--- src/rtl/serial_frame_ctrl_if.sv ---
// Bundle of the serial-side handshake and the parallel word outputs of
// serial_frame_ctrl. The source/consumer side uses master, the controller
// uses slave.
interface serial_frame_ctrl_if #(
    parameter int WORD_W = 8,
    parameter int CH_W   = 2,
    parameter int NUM_CH = 4
);
    logic              start;
    logic              sdin;
    logic              din_en;
    logic              abort;
    logic              ready;
    logic [WORD_W-1:0] dout;
    logic [CH_W-1:0]   dout_ch;
    logic              dout_valid;
    logic              dout_last;
    logic [NUM_CH-1:0] ch_sel;
    logic              busy;
    logic              done;
    logic              error;
    logic [1:0]        err_code;

    modport master (
        output start, sdin, din_en, abort,
        input  ready, dout, dout_ch, dout_valid, dout_last, ch_sel,
               busy, done, error, err_code
    );

    modport slave (
        input  start, sdin, din_en, abort,
        output ready, dout, dout_ch, dout_valid, dout_last, ch_sel,
               busy, done, error, err_code
    );
endinterface

--- src/rtl/serial_frame_ctrl.sv ---
// Bit-serial frame receiver: length header, channel header, then payload
// words, each emitted as a parallel word tagged with its channel. Header
// errors and abort park the controller in a sticky ERROR state that only a
// new start (or rst) leaves.
module serial_frame_ctrl #(
    parameter int WORD_W = 8,
    parameter int LEN_W  = 4,
    parameter int CH_W   = 2,
    parameter int NUM_CH = 4
) (
    input logic              clk,
    input logic              rst,
    serial_frame_ctrl_if.slave bus
);
    localparam int MAX_W = (WORD_W > LEN_W) ? ((WORD_W > CH_W) ? WORD_W : CH_W)
                                            : ((LEN_W > CH_W) ? LEN_W : CH_W);
    localparam int BC_W  = $clog2(MAX_W + 1);

    localparam logic [1:0] ERR_NONE  = 2'd0;
    localparam logic [1:0] ERR_LEN0  = 2'd1;
    localparam logic [1:0] ERR_CH    = 2'd2;
    localparam logic [1:0] ERR_ABORT = 2'd3;

    typedef enum logic [2:0] {
        S_IDLE,
        S_WAIT_REL,
        S_HDR_LEN,
        S_HDR_CH,
        S_CHECK,
        S_PAYLOAD,
        S_DONE,
        S_ERROR
    } state_t;

    state_t            state_q, state_d;
    logic [LEN_W-1:0]  len_q, len_d;
    logic [CH_W-1:0]   ch_q, ch_d;
    logic [WORD_W-1:0] word_q, word_d;
    logic [BC_W-1:0]   bit_cnt_q, bit_cnt_d;
    logic [LEN_W-1:0]  word_cnt_q, word_cnt_d;
    logic [WORD_W-1:0] dout_q, dout_d;
    logic [CH_W-1:0]   dout_ch_q, dout_ch_d;
    logic              dout_valid_q, dout_valid_d;
    logic              dout_last_q, dout_last_d;
    logic [1:0]        err_code_q, err_code_d;

    logic              ready;
    logic              accept;
    logic [LEN_W-1:0]  len_shift;
    logic [CH_W-1:0]   ch_shift;
    logic [WORD_W-1:0] word_shift;
    logic [LEN_W-1:0]  word_cnt_inc;
    logic              ch_bad;

    // Serial acceptance qualifier and the MSB-first shift candidates.
    always_comb begin
        ready        = (state_q == S_HDR_LEN) || (state_q == S_HDR_CH) ||
                       (state_q == S_PAYLOAD);
        accept       = ready && bus.din_en;
        len_shift    = LEN_W'({len_q, bus.sdin});
        ch_shift     = CH_W'({ch_q, bus.sdin});
        word_shift   = WORD_W'({word_q, bus.sdin});
        word_cnt_inc = word_cnt_q + LEN_W'(1);
        ch_bad       = {1'b0, ch_q} >= (CH_W + 1)'(NUM_CH);
    end

    // Next-state, header/payload assembly and word emission.
    always_comb begin
        state_d      = state_q;
        len_d        = len_q;
        ch_d         = ch_q;
        word_d       = word_q;
        bit_cnt_d    = bit_cnt_q;
        word_cnt_d   = word_cnt_q;
        dout_d       = dout_q;
        dout_ch_d    = dout_ch_q;
        dout_valid_d = 1'b0;
        dout_last_d  = 1'b0;
        err_code_d   = err_code_q;

        case (state_q)
            S_IDLE: begin
                if (bus.start) state_d = S_WAIT_REL;
            end
            S_WAIT_REL: begin
                bit_cnt_d = '0;
                if (!bus.start) state_d = S_HDR_LEN;
            end
            S_HDR_LEN: begin
                if (bus.abort) begin
                    state_d    = S_ERROR;
                    err_code_d = ERR_ABORT;
                end else if (accept) begin
                    len_d = len_shift;
                    if (bit_cnt_q == BC_W'(LEN_W - 1)) begin
                        bit_cnt_d = '0;
                        state_d   = S_HDR_CH;
                    end else begin
                        bit_cnt_d = bit_cnt_q + BC_W'(1);
                    end
                end
            end
            S_HDR_CH: begin
                if (bus.abort) begin
                    state_d    = S_ERROR;
                    err_code_d = ERR_ABORT;
                end else if (accept) begin
                    ch_d = ch_shift;
                    if (bit_cnt_q == BC_W'(CH_W - 1)) begin
                        bit_cnt_d = '0;
                        state_d   = S_CHECK;
                    end else begin
                        bit_cnt_d = bit_cnt_q + BC_W'(1);
                    end
                end
            end
            S_CHECK: begin
                // Abort first, then zero length, then channel range.
                if (bus.abort) begin
                    state_d    = S_ERROR;
                    err_code_d = ERR_ABORT;
                end else if (len_q == '0) begin
                    state_d    = S_ERROR;
                    err_code_d = ERR_LEN0;
                end else if (ch_bad) begin
                    state_d    = S_ERROR;
                    err_code_d = ERR_CH;
                end else begin
                    state_d    = S_PAYLOAD;
                    word_cnt_d = '0;
                    bit_cnt_d  = '0;
                    dout_ch_d  = ch_q;
                end
            end
            S_PAYLOAD: begin
                // Abort wins over a completing bit: no word is emitted.
                if (bus.abort) begin
                    state_d    = S_ERROR;
                    err_code_d = ERR_ABORT;
                end else if (accept) begin
                    word_d = word_shift;
                    if (bit_cnt_q == BC_W'(WORD_W - 1)) begin
                        bit_cnt_d    = '0;
                        dout_d       = word_shift;
                        dout_valid_d = 1'b1;
                        word_cnt_d   = word_cnt_inc;
                        if (word_cnt_inc == len_q) begin
                            dout_last_d = 1'b1;
                            state_d     = S_DONE;
                        end
                    end else begin
                        bit_cnt_d = bit_cnt_q + BC_W'(1);
                    end
                end
            end
            S_DONE: begin
                state_d = S_IDLE;
            end
            S_ERROR: begin
                if (bus.start) begin
                    state_d    = S_WAIT_REL;
                    err_code_d = ERR_NONE;
                end
            end
            default: begin
                state_d = S_IDLE;
            end
        endcase
    end

    // State and datapath registers; rst clears everything, data included.
    always_ff @(posedge clk) begin
        if (rst) begin
            state_q      <= S_IDLE;
            len_q        <= '0;
            ch_q         <= '0;
            word_q       <= '0;
            bit_cnt_q    <= '0;
            word_cnt_q   <= '0;
            dout_q       <= '0;
            dout_ch_q    <= '0;
            dout_valid_q <= 1'b0;
            dout_last_q  <= 1'b0;
            err_code_q   <= ERR_NONE;
        end else begin
            state_q      <= state_d;
            len_q        <= len_d;
            ch_q         <= ch_d;
            word_q       <= word_d;
            bit_cnt_q    <= bit_cnt_d;
            word_cnt_q   <= word_cnt_d;
            dout_q       <= dout_d;
            dout_ch_q    <= dout_ch_d;
            dout_valid_q <= dout_valid_d;
            dout_last_q  <= dout_last_d;
            err_code_q   <= err_code_d;
        end
    end

    // Status outputs decoded from the state, plus the one-hot channel select.
    always_comb begin
        bus.ready      = ready;
        bus.dout       = dout_q;
        bus.dout_ch    = dout_ch_q;
        bus.dout_valid = dout_valid_q;
        bus.dout_last  = dout_last_q;
        bus.busy       = (state_q != S_IDLE) && (state_q != S_ERROR);
        bus.done       = (state_q == S_DONE);
        bus.error      = (state_q == S_ERROR);
        bus.err_code   = err_code_q;
        for (int i = 0; i < NUM_CH; i++) begin
            bus.ch_sel[i] = ((state_q == S_PAYLOAD) || (state_q == S_DONE)) &&
                            (dout_ch_q == CH_W'(i));
        end
    end
endmodule

--- src/flat_wrapper.sv ---
// flat-port wrapper written by rule: the top's interface ports become plain ports
module serial_frame_ctrl_flat 
#(
    parameter int WORD_W = 8,
    parameter int LEN_W  = 4,
    parameter int CH_W   = 2,
    parameter int NUM_CH = 4
)
  (clk, rst, bus_start, bus_sdin, bus_din_en, bus_abort, bus_ready, bus_dout, bus_dout_ch, bus_dout_valid, bus_dout_last, bus_ch_sel, bus_busy, bus_done, bus_error, bus_err_code);
  serial_frame_ctrl_if #(.WORD_W(WORD_W), .CH_W(CH_W), .NUM_CH(NUM_CH)) bus_i ();
  input logic clk;
  input logic rst;
  input wire logic [$bits(bus_i.start)-1:0] bus_start;
  input wire logic [$bits(bus_i.sdin)-1:0] bus_sdin;
  input wire logic [$bits(bus_i.din_en)-1:0] bus_din_en;
  input wire logic [$bits(bus_i.abort)-1:0] bus_abort;
  output wire logic [$bits(bus_i.ready)-1:0] bus_ready;
  output wire logic [$bits(bus_i.dout)-1:0] bus_dout;
  output wire logic [$bits(bus_i.dout_ch)-1:0] bus_dout_ch;
  output wire logic [$bits(bus_i.dout_valid)-1:0] bus_dout_valid;
  output wire logic [$bits(bus_i.dout_last)-1:0] bus_dout_last;
  output wire logic [$bits(bus_i.ch_sel)-1:0] bus_ch_sel;
  output wire logic [$bits(bus_i.busy)-1:0] bus_busy;
  output wire logic [$bits(bus_i.done)-1:0] bus_done;
  output wire logic [$bits(bus_i.error)-1:0] bus_error;
  output wire logic [$bits(bus_i.err_code)-1:0] bus_err_code;
  assign bus_i.start = bus_start;
  assign bus_i.sdin = bus_sdin;
  assign bus_i.din_en = bus_din_en;
  assign bus_i.abort = bus_abort;
  assign bus_ready = bus_i.ready;
  assign bus_dout = bus_i.dout;
  assign bus_dout_ch = bus_i.dout_ch;
  assign bus_dout_valid = bus_i.dout_valid;
  assign bus_dout_last = bus_i.dout_last;
  assign bus_ch_sel = bus_i.ch_sel;
  assign bus_busy = bus_i.busy;
  assign bus_done = bus_i.done;
  assign bus_error = bus_i.error;
  assign bus_err_code = bus_i.err_code;
  serial_frame_ctrl #(.WORD_W(WORD_W), .LEN_W(LEN_W), .CH_W(CH_W), .NUM_CH(NUM_CH)) u_core (.clk(clk), .rst(rst), .bus(bus_i));
endmodule
--- config.mk ---
export PLATFORM = asap7
export DESIGN_NAME = serial_frame_ctrl_flat
export DESIGN_NICKNAME = d
export VERILOG_FILES = /design/src/rtl/serial_frame_ctrl_if.sv /design/src/rtl/serial_frame_ctrl.sv /design/src/flat_wrapper.sv
export SDC_FILE = /design/constraint.sdc
export NUM_CORES = 1
export LEC_CHECK = 0
export ABC_AREA = 0
export ABC_CLOCK_PERIOD_IN_PS = 520
export BUFFER_PORTS_ARGS = -buffer_cell BUFx2_ASAP7_75t_R
export CAP_MARGIN = 20
export CORE_ASPECT_RATIO = 1.75
export CORE_UTILIZATION = 60
export CORNER = WC
export CTS_BUF_LIST = BUFx4_ASAP7_75t_R BUFx8_ASAP7_75t_R
export CTS_CLUSTER_SIZE = 12
export DETAILED_ROUTE_END_ITERATION = 6
export HOLD_SLACK_MARGIN = 3.0
export PLACE_DENSITY = 0.94
export SYNTH_ARGS = -nofsm -noshare
export SYNTH_HDL_FRONTEND = slang
export SYNTH_SLANG_ARGS = --single-unit
--- constraint.sdc ---
# times in ps, capacitances in fF
create_clock -name clk -period 520 [get_ports clk]
set_clock_uncertainty 15 [all_clocks]
set_input_delay 156 -clock clk [delete_from_list [all_inputs] [get_ports clk]]
set_output_delay 156 -clock clk [all_outputs]
set_load 3 [all_outputs]
==> impl_metrics.yaml, run 1 <==
status:
  status: "finished with violations"
  violations: "setup timing"
placement:
  gp_congestion: 0.501
  hpwl_um: 456
  pre_cts_ws_ps: 39.4
  port_buffers: 27
  dp.cells: 353
setup_path:
  critPathArrivalTime_ps: 370
  endpoint: "bus_ch_sel[3]"
  crit_type: "flop to primary output"
  ff2ff_path_depth: 7
  startpoint: "u_core.state_q[1]"
  r2r-start: "u_core.state_q[0]"
  cp_max_fo: 4
  cp-start-kind: "flop"
  cp.depth: 5
  cp.buffers_inverters: 2
  cp_top_family: "simple AND/OR/NAND/NOR gates"
  crit_path_end_kind: "primary output"
  crit_slowest_cell: "DFFHQNx1"
  r2r-end: "u_core.state_q[1]"
  regToRegSetupSlack_ps: 54
  path_cells: "BUFx3 > AND3x1 > OR2x2 > AND3x1 > BUFx3"
  required_ps: 349
  max_stage_delay_ps: 103
synthesis:
  async_reset_ff_frac: 0
  ys_seq_area_frac: 0.337
  synth_fp_nets: 288
  ys_types: 37
  synth_warnings: 1
  synthCells: 282
  netlist_area_um2: 32.9
  avgSynthCellArea_um2: 0.117
  synth_seq_cells: 38
  synthFlopType: "DFFHQNx1"
sta:
  hold_violations: 0
  rsz0062_at_grt: "true"
  setup_slack_ps: -21.3
  worst_pin_slew_ps: 166
  fin_crit_sh: 1.04
  setup-tns-final_ps: -90.4
  setup_violations: 6
  maxSlewHeadroom: 0.481
  fin_crit_ps: 541
  fmax_mhz: 1850
  slew_violations: 0
die:
  die_area_um2: 89.6
  start_util: 0.626
  design.core.area_um2: 52.6
  die_w_um: 7.60
  std_cell_rows: 35
  ios: 28
  chipHeight_um: 11.8
cells_and_area:
  area_delta_synth_final_pct: 11.4
  final_nets: 308
  diodes: 0
  layout-drive-gt1-share: 0.407
  stdcell_count: 372
  fillCellCount: 268
  final_core_util: 0.697
drt:
  routed_wirelength_um: 603
  detail-route-antenna-nets: 0
  firstDrtPassIters: 2
  drc: 0
  wl_m4_um: 43
  m3_length_um: 347
  vias_per_cell: 6.57
  drt_iter0_drc: 56
  m2_length_um: 187
  avgRoutedWirePerCell_um: 1.62
  vias: 2444
global_routing:
  grt_pass1_wl_um: 998
  grt_pass1_vias: 2260
  grt_max_degree: 19
  grt-ovfl-total: 0
  grtUsageTotal: 0.0843
flow_run:
  cap_viol_max_count: 0
clock_tree:
  numCtsBuffers: 5
  clock-sinks: 38
  ctsHtreeMaxLevel: 2
  root_buffer: "BUFx4"
  max-clock-path-buffers: 2
  clk_pin_slew_ps: 34
  clock_latency_ps: 80
  cts_tree: "done"
  ctsHoldBuffers: 0
pwr:
  p_per_area_mw_per_mm2: 6080
  p_leak_nw: 508
  ir_drop_mv: 2.96
  power_mw: 0.223
worst_hold_path:
  hold_path.class: "flop to flop"
  holdCritStartpoint: "u_core.bus.err_code[1]"
metal layers:
metal	up-vias	share of wire	GRT usage
M7	-	0	0
M3	133	0.58	0.202
M1	980	-	-
M2	1308	0.31	0.148
M5	0	0.040	0.0331
M6	0	0	0
M4	23	0.071	0.0215
flip-flops by register name, indices dropped and copies added (netlist names), 2 cells and up:
| name | flops |
|---|---|
| u_core.bus.err_code | 2 |
| u_core.bus.dout | 8 |
| u_core.state_q | 3 |
| u_core.word_cnt_q | 4 |
| u_core.len_q | 4 |
| u_core.word_q | 7 |
| u_core.bit_cnt_q | 4 |
| u_core.bus.dout_ch | 2 |
| u_core.ch_q | 2 |
synth_stat cells, types with 2 or more instances:
master     n  area [um2]
INVx1     39        1.71
DFFHQNx1  38        11.1
BUFx2     35        2.55
OA211x2   28        3.27
NAND2x1   16        1.40
AO21x1    15        1.31
AND3x1    14        1.22
OR3x1     14        1.22
NOR2x1    10       0.875
OA21x2    10        1.02
OR2x2      8       0.700
AND4x1     7       0.714
OR4x1      7       0.714
AND2x2     5       0.437
OAI21x1    4       0.467
AO32x1     3       0.350
BUFx3      3       0.262
XNOR2x2    3       0.481
AO22x1     2       0.262
AOI21x1    2       0.233
AOI22x1    2       0.292
OR3x2      2       0.204
logic make-up after synthesis:
kind of cell	share of synthesized area
xor gates and xnor gates	0.0248
AOI/OAI and AO/OA	0.238
and+or+nand+nor	0.250
buffers and inverters	0.146
adders and majority gates	0.00399
DFF	0.337
placed cells by master, fill, tap and decap left out, types with 3 or more instances in the layout:
cell type  count
AND2x2         5
AND3x1        14
AND4x1         7
AO21x1        15
AO32x1         3
BUFx2         43
BUFx3          7
BUFx4          5
DFFHQNx1      38
INVx1         39
INVx2          3
NAND2x1       16
NOR2x1        10
OA211x2       28
OA21x2        10
OAI21x1        4
OR2x2          8
OR3x1         14
OR4x1          7
XNOR2x2        3
worst min path at each step:
stage | slack, ps | cells past startpoint | to
floorplan | 80 | 2 | u_core.bus.err_code[1]
global placement | 82 | 2 | u_core.bus.err_code[1]
detailed placement | 83 | 2 | u_core.bus.err_code[1]
CTS | 83 | 2 | u_core.bus.err_code[1]
global route | 88 | 2 | u_core.bus.err_code[1]
finish | 83 | 2 | u_core.bus.err_code[1]
through the flow:
stage | hold WS (ps) | area, um2
2_1_floorplan | 79.8 | 32.9
3_3_place_gp | 81.9 | 34.9
3_5_place_dp | 82.5 | 34.9
4_1_cts | 83.0 | 36.5
5_1_grt | 88.3 | 36.6
6_report | 82.7 | 36.6
worst register-to-register path, delay by kind of cell, from the launching register on:
kind | cells | stage delay [ps]
simple gates | 2 | 108
buf+inv | 2 | 86
xor+xnor | 1 | 58
compound gates | 2 | 80
flops | 1 | 103
timing repair:
action | in CTS | in global routing
gates resized for setup | 9 | 0
pin swaps | 2 | 2
endpoints found under the setup margin | 6 | 6
setup buffers | 10 | 2
where the power goes:
part           internal [mW]  switching (mW)  total, mW
registers             0.0767         0.00491     0.0817
clock network         0.0144          0.0219     0.0363
logic                 0.0510          0.0532      0.105
final cells by class:
class	count	area, um2	share of cell area
multi-input combinational	164	17.0	0.464
sequential	38	11.1	0.303
timing repair buffer	52	4.04	0.110
tap	70	2.04	0.0557
inverter	41	1.84	0.0502
clock buffer	5	0.510	0.0139
clock inverter	2	0.117	0.00318
Power figures use the tool's default switching activity.
==> run 2: changes to the inputs <==
- GPL_TIMING_DRIVEN: unset -> 0
- TNS_END_PERCENT: unset -> 1
==> impl_metrics.yaml, run 2 (same netlist as run 1, synthesis figures left out) <==
clock_tree:
  max-clock-path-buffers: 2
  cts_tree: "done"
  root_buffer: "BUFx4"
  clock-sinks: 38
  numCtsBuffers: 5
  ctsHoldBuffers: 0
  ctsHtreeMaxLevel: 2
  clock_latency_ps: 80
  clk_pin_slew_ps: 34
sta:
  maxSlewHeadroom: 0.617
  fin_crit_sh: 1.05
  fmax_mhz: 1830
  slew_violations: 0
  setup_slack_ps: -27.4
  setup_violations: 6
  fin_crit_ps: 547
  hold_violations: 0
  rsz0062_at_grt: "true"
  whs_ps: 90.3
  worst_pin_slew_ps: 123
  setup-tns-final_ps: -144
drt:
  vias: 2661
  m2_length_um: 198
  routed_wirelength_um: 684
  detail-route-antenna-nets: 0
  vias_per_cell: 6.64
  firstDrtPassIters: 4
  drt_iter0_drc: 58
  m3_length_um: 393
  wl_m4_um: 59
  avgRoutedWirePerCell_um: 1.71
  drc: 0
pwr:
  internal-power_mw: 0.154
  p_seq_frac: 0.336
  net-switching-power_mw: 0.0867
  p_clk_frac: 0.184
  p_sw_frac: 0.360
  p_leak_nw: 589
  ir_drop_mv: 3.07
  p_per_area_mw_per_mm2: 6120
  comb_power_share: 0.481
placement:
  port_buffers: 25
  gp_congestion: 0.512
  placed_area_um2: 36.7
  hpwl_um: 472
  pre_cts_ws_ps: -22.4
cells_and_area:
  fillCellCount: 257
  layout_common_cells: "66 x BUFx2, 38 x INVx1, 38 x DFFHQNx1, 28 x OA211x2, 16 x NAND2x1"
  final_nets: 336
  diodes: 0
  area_delta_synth_final_pct: 19.6
  layout-drive-gt1-share: 0.465
  largest_register_ffs: 8
  layout_commonest_cell: "BUFx2"
  stdcell_area_um2: 39.3
setup_path:
  path_cells: "BUFx3 > INVx4 > AND3x1 > OR2x2 > AND3x1 > BUFx3"
  crit_path_end_kind: "primary output"
  cp.buffers_inverters: 3
  cp-start-kind: "flop"
  cp.depth: 6
  crit_slowest_cell: "DFFHQNx1"
  critPathArrivalTime_ps: 376
  max_stage_delay_ps: 90
  required_ps: 349
  ff2ff_path_depth: 7
  cp_top_family: "simple AND/OR/NAND/NOR gates"
  cp_max_fo: 5
  crit_type: "flop to primary output"
die:
  start_util: 0.626
  ios: 28
  design.core.area_um2: 52.6
  die_w_um: 7.60
  std_cell_rows: 35
  die_area_um2: 89.6
  chipHeight_um: 11.8
worst_hold_path:
  hold_depth: 2
  hold_path.class: "flop to flop"
global_routing:
  grt_pass1_vias: 2550
  grt_pass1_wl_um: 1130
  grtUsageTotal: 0.0956
  grt-ovfl-total: 0
  grt_max_degree: 12
flow_run:
  cap_viol_max_count: 0
status:
  violations: "setup timing"
  status: "finished with violations"
run 2: cell type report:
class                           instances  area [um2]  share of cell area
Buffer                                 39        3.11              0.0789
Clock buffer                            7       0.787              0.0200
Clock inverter                          1      0.0583             0.00148
Inverter                               41        1.92              0.0489
Multi-Input combinational cell        164        17.1               0.435
Sequential cell                        38        11.1               0.282
Tap cell                               70        2.04              0.0519
Timing Repair Buffer                   41        3.22              0.0819
run 2: power groups by stage:
stage	combinational (mW)	sequential (mW)	clock, mW
after floorplan	0.0797	0.0841	0
after global placement	0.0922	0.0846	0
after detailed placement	0.0935	0.0848	0
after CTS	0.109	0.0807	0.0440
after global routing	0.118	0.0809	0.0462
final	0.116	0.0808	0.0443
run 2: worst paths after layout:
kind                               start                endpoint  slack [ps]
setup / recovery       u_core.state_q[1]           bus_ch_sel[1]         -27
hold / removal    u_core.bus.err_code[1]  u_core.bus.err_code[1]          90
setup reg to reg    u_core.word_cnt_q[0]       u_core.state_q[2]          52
hold reg to reg   u_core.bus.err_code[1]  u_core.bus.err_code[1]          90
run 2: worst reg2reg max path, delay by kind of cell (launching register included):
| family | cells | stage delay, ps |
|---|---|---|
| AO/OA/AOI/OAI | 3 | 156 |
| XOR/XNOR | 1 | 35 |
| buffers and inverters | 1 | 29 |
| flip-flops | 1 | 116 |
| AND/OR/NAND/NOR | 2 | 117 |
run 2: repair_timing:
item	4_1_cts	5_1_grt
endpoints found under the hold margin	0	0
pin swaps	2	2
setup buffers	14	2
endpoints found under the setup margin	7	7
resized for setup	19	4
run 2: routing by layer:
layer	track usage	part of all wire
M2	0.174	0.29
M3	0.226	0.57
M4	0.0210	0.086
M5	0.0378	0.048
M6	0	0
M7	0	0
run 2: through the flow:
step            util  std cells  power (mW)
2_1_floorplan      -        282       0.164
3_3_place_gp   0.699        377       0.177
3_5_place_dp   0.699        377       0.178
6_report       0.748        401       0.241
4_1_cts        0.743        399       0.234
5_1_grt        0.748        401       0.245
==> run 3: changes to the inputs <==
- REMOVE_ABC_BUFFERS: unset -> 1
==> impl_metrics.yaml, run 3 (same netlist as run 1, synthesis figures left out) <==
status:
  status: "finished with violations"
  violations: "setup timing"
setup_path:
  cp.buffers_inverters: 2
  cp.depth: 4
  cp-start-kind: "flop"
  r2r-start: "u_core.state_q[1]"
  required_ps: 349
  crit_slowest_cell: "DFFHQNx2"
  crit_type: "flop to primary output"
  max_stage_delay_ps: 115
  critPathArrivalTime_ps: 377
  cp_max_fo: 9
  regToRegSetupSlack_ps: 30
  critPathMostFrequentCell: "BUFx2"
  path_cells: "BUFx2 > OR3x1 > OA21x2 > BUFx2"
  cp_top_family: "flip-flops"
  r2r-end: "u_core.bus.dout[3]"
  crit_path_end_kind: "primary output"
  ff2ff_path_depth: 7
clock_tree:
  ctsHtreeMaxLevel: 2
  clock-sinks: 38
  clk_pin_slew_ps: 36
  root_buffer: "BUFx4"
  cts_tree: "done"
  max-clock-path-buffers: 2
  numCtsBuffers: 5
  ctsHoldBuffers: 0
  clock_latency_ps: 80
sta:
  fmax_mhz: 1820
  maxSlewHeadroom: 0.0800
  fin_crit_sh: 1.05
  setup_slack_ps: -28.5
  worst_pin_slew_ps: 294
  fin_crit_ps: 548
  setup_violations: 7
  whs_ps: 85.0
  rsz0062_at_grt: "true"
  hold_violations: 0
  slew_violations: 0
drt:
  detail-route-antenna-nets: 0
  m2_length_um: 183
  routed_wirelength_um: 588
  drc: 0
  wl_m4_um: 50
  m3_length_um: 339
  drt_iter0_drc: 85
  avgRoutedWirePerCell_um: 1.64
  vias: 2387
  firstDrtPassIters: 4
  vias_per_cell: 6.65
placement:
  dp.cells: 340
  port_buffers: 27
  gp_congestion: 0.527
  hpwl_um: 399
  placed_area_um2: 33.9
die:
  start_util: 0.626
  design.core.area_um2: 52.6
  die_w_um: 7.60
  die_area_um2: 89.6
  std_cell_rows: 35
  chipHeight_um: 11.8
  ios: 28
pwr:
  p_leak_nw: 503
  p_per_area_mw_per_mm2: 6280
  ir_drop_mv: 2.93
cells_and_area:
  layout_common_cells: "38 x INVx1, 35 x DFFHQNx1, 29 x BUFx2, 28 x OA211x2, 16 x NAND2x1"
  final_nets: 294
  largest_register_ffs: 8
  stdcell_count: 359
  stdcell_area_um2: 36.2
  layout_commonest_cell: "INVx1"
  area_delta_synth_final_pct: 10.0
  layout-drive-gt1-share: 0.398
  final_core_util: 0.688
  diodes: 0
worst_hold_path:
  hold_depth: 2
  hold_path.class: "flop to flop"
  min_to: "u_core.bus.err_code[1]"
  holdCritStartpoint: "u_core.bus.err_code[1]"
global_routing:
  grt_pass1_vias: 2218
  grt_pass1_wl_um: 970
  grtUsageTotal: 0.0805
  grt_max_degree: 36
  grt-ovfl-total: 0
flow_run:
  cap_viol_max_count: 0
[run 3: area by class of cell]
class	count	area [um2]
multi-input cells	164	17.1
fillers	262	16.4
flip-flops and latches	38	11.1
repair buffers	38	3.16
well taps	70	2.04
inverters	41	1.90
clock buffers	6	0.685
clock inverters	2	0.146
[run 3: worst register-to-register path, stage delays in order (launching register included)]
cell      delay (ps)
DFFHQNx2         115
INVx3             22
BUFx4f            32
OR3x2             33
BUFx2             61
NOR2x2            67
NAND2x1           67
OA211x2           56
[run 3: timing repair]
item / in CTS / in global routing
gates resized for setup: 23 / 0
cloned: 0 / 0
pin swaps: 3 / 1
endpoints found under the setup margin: 11 / 7
setup buffers: 11 / 0
[run 3: layer usage]
| layer | up-vias | track usage | share of wire |
|---|---|---|---|
| M7 | - | 0 | 0 |
| M6 | 0 | 0 | 0 |
| M5 | 0 | 0.0203 | 0.024 |
| M4 | 16 | 0.0219 | 0.085 |
| M3 | 141 | 0.189 | 0.58 |
| M2 | 1277 | 0.155 | 0.31 |
| M1 | 953 | - | - |
[run 3: per-stage QoR]
| step | setup WS [ps] | setup TNS, ps | power, mW |
|---|---|---|---|
| 2_1_floorplan | -43.7 | -175 | 0.157 |
| 3_5_place_dp | -121 | -1052 | 0.171 |
| 5_1_grt | -38.9 | -217 | 0.233 |
| 3_3_place_gp | -116 | -1006 | 0.170 |
| 4_1_cts | -26.8 | -143 | 0.225 |
| 6_report | -28.5 | -161 | 0.227 |
[run 3: where the power goes]
group	total, mW	internal, mW	switching (mW)	leakage [nW]
clock	0.0422	0.0198	0.0224	13.7
sequential	0.0826	0.0774	0.00512	97.6
combinational	0.102	0.0485	0.0535	392
[run 3: worst max-delay path by stage]
stage,end,slack [ps],from
2_1_floorplan,bus_ch_sel[0],-44,u_core.state_q[0]
3_3_place_gp,bus_ch_sel[1],-116,u_core.state_q[0]
3_5_place_dp,bus_ch_sel[1],-121,u_core.state_q[0]
4_1_cts,bus_ch_sel[1],-27,u_core.state_q[0]
5_1_grt,bus_ch_sel[1],-39,u_core.state_q[0]
6_report,bus_busy,-28,u_core.state_q[1]
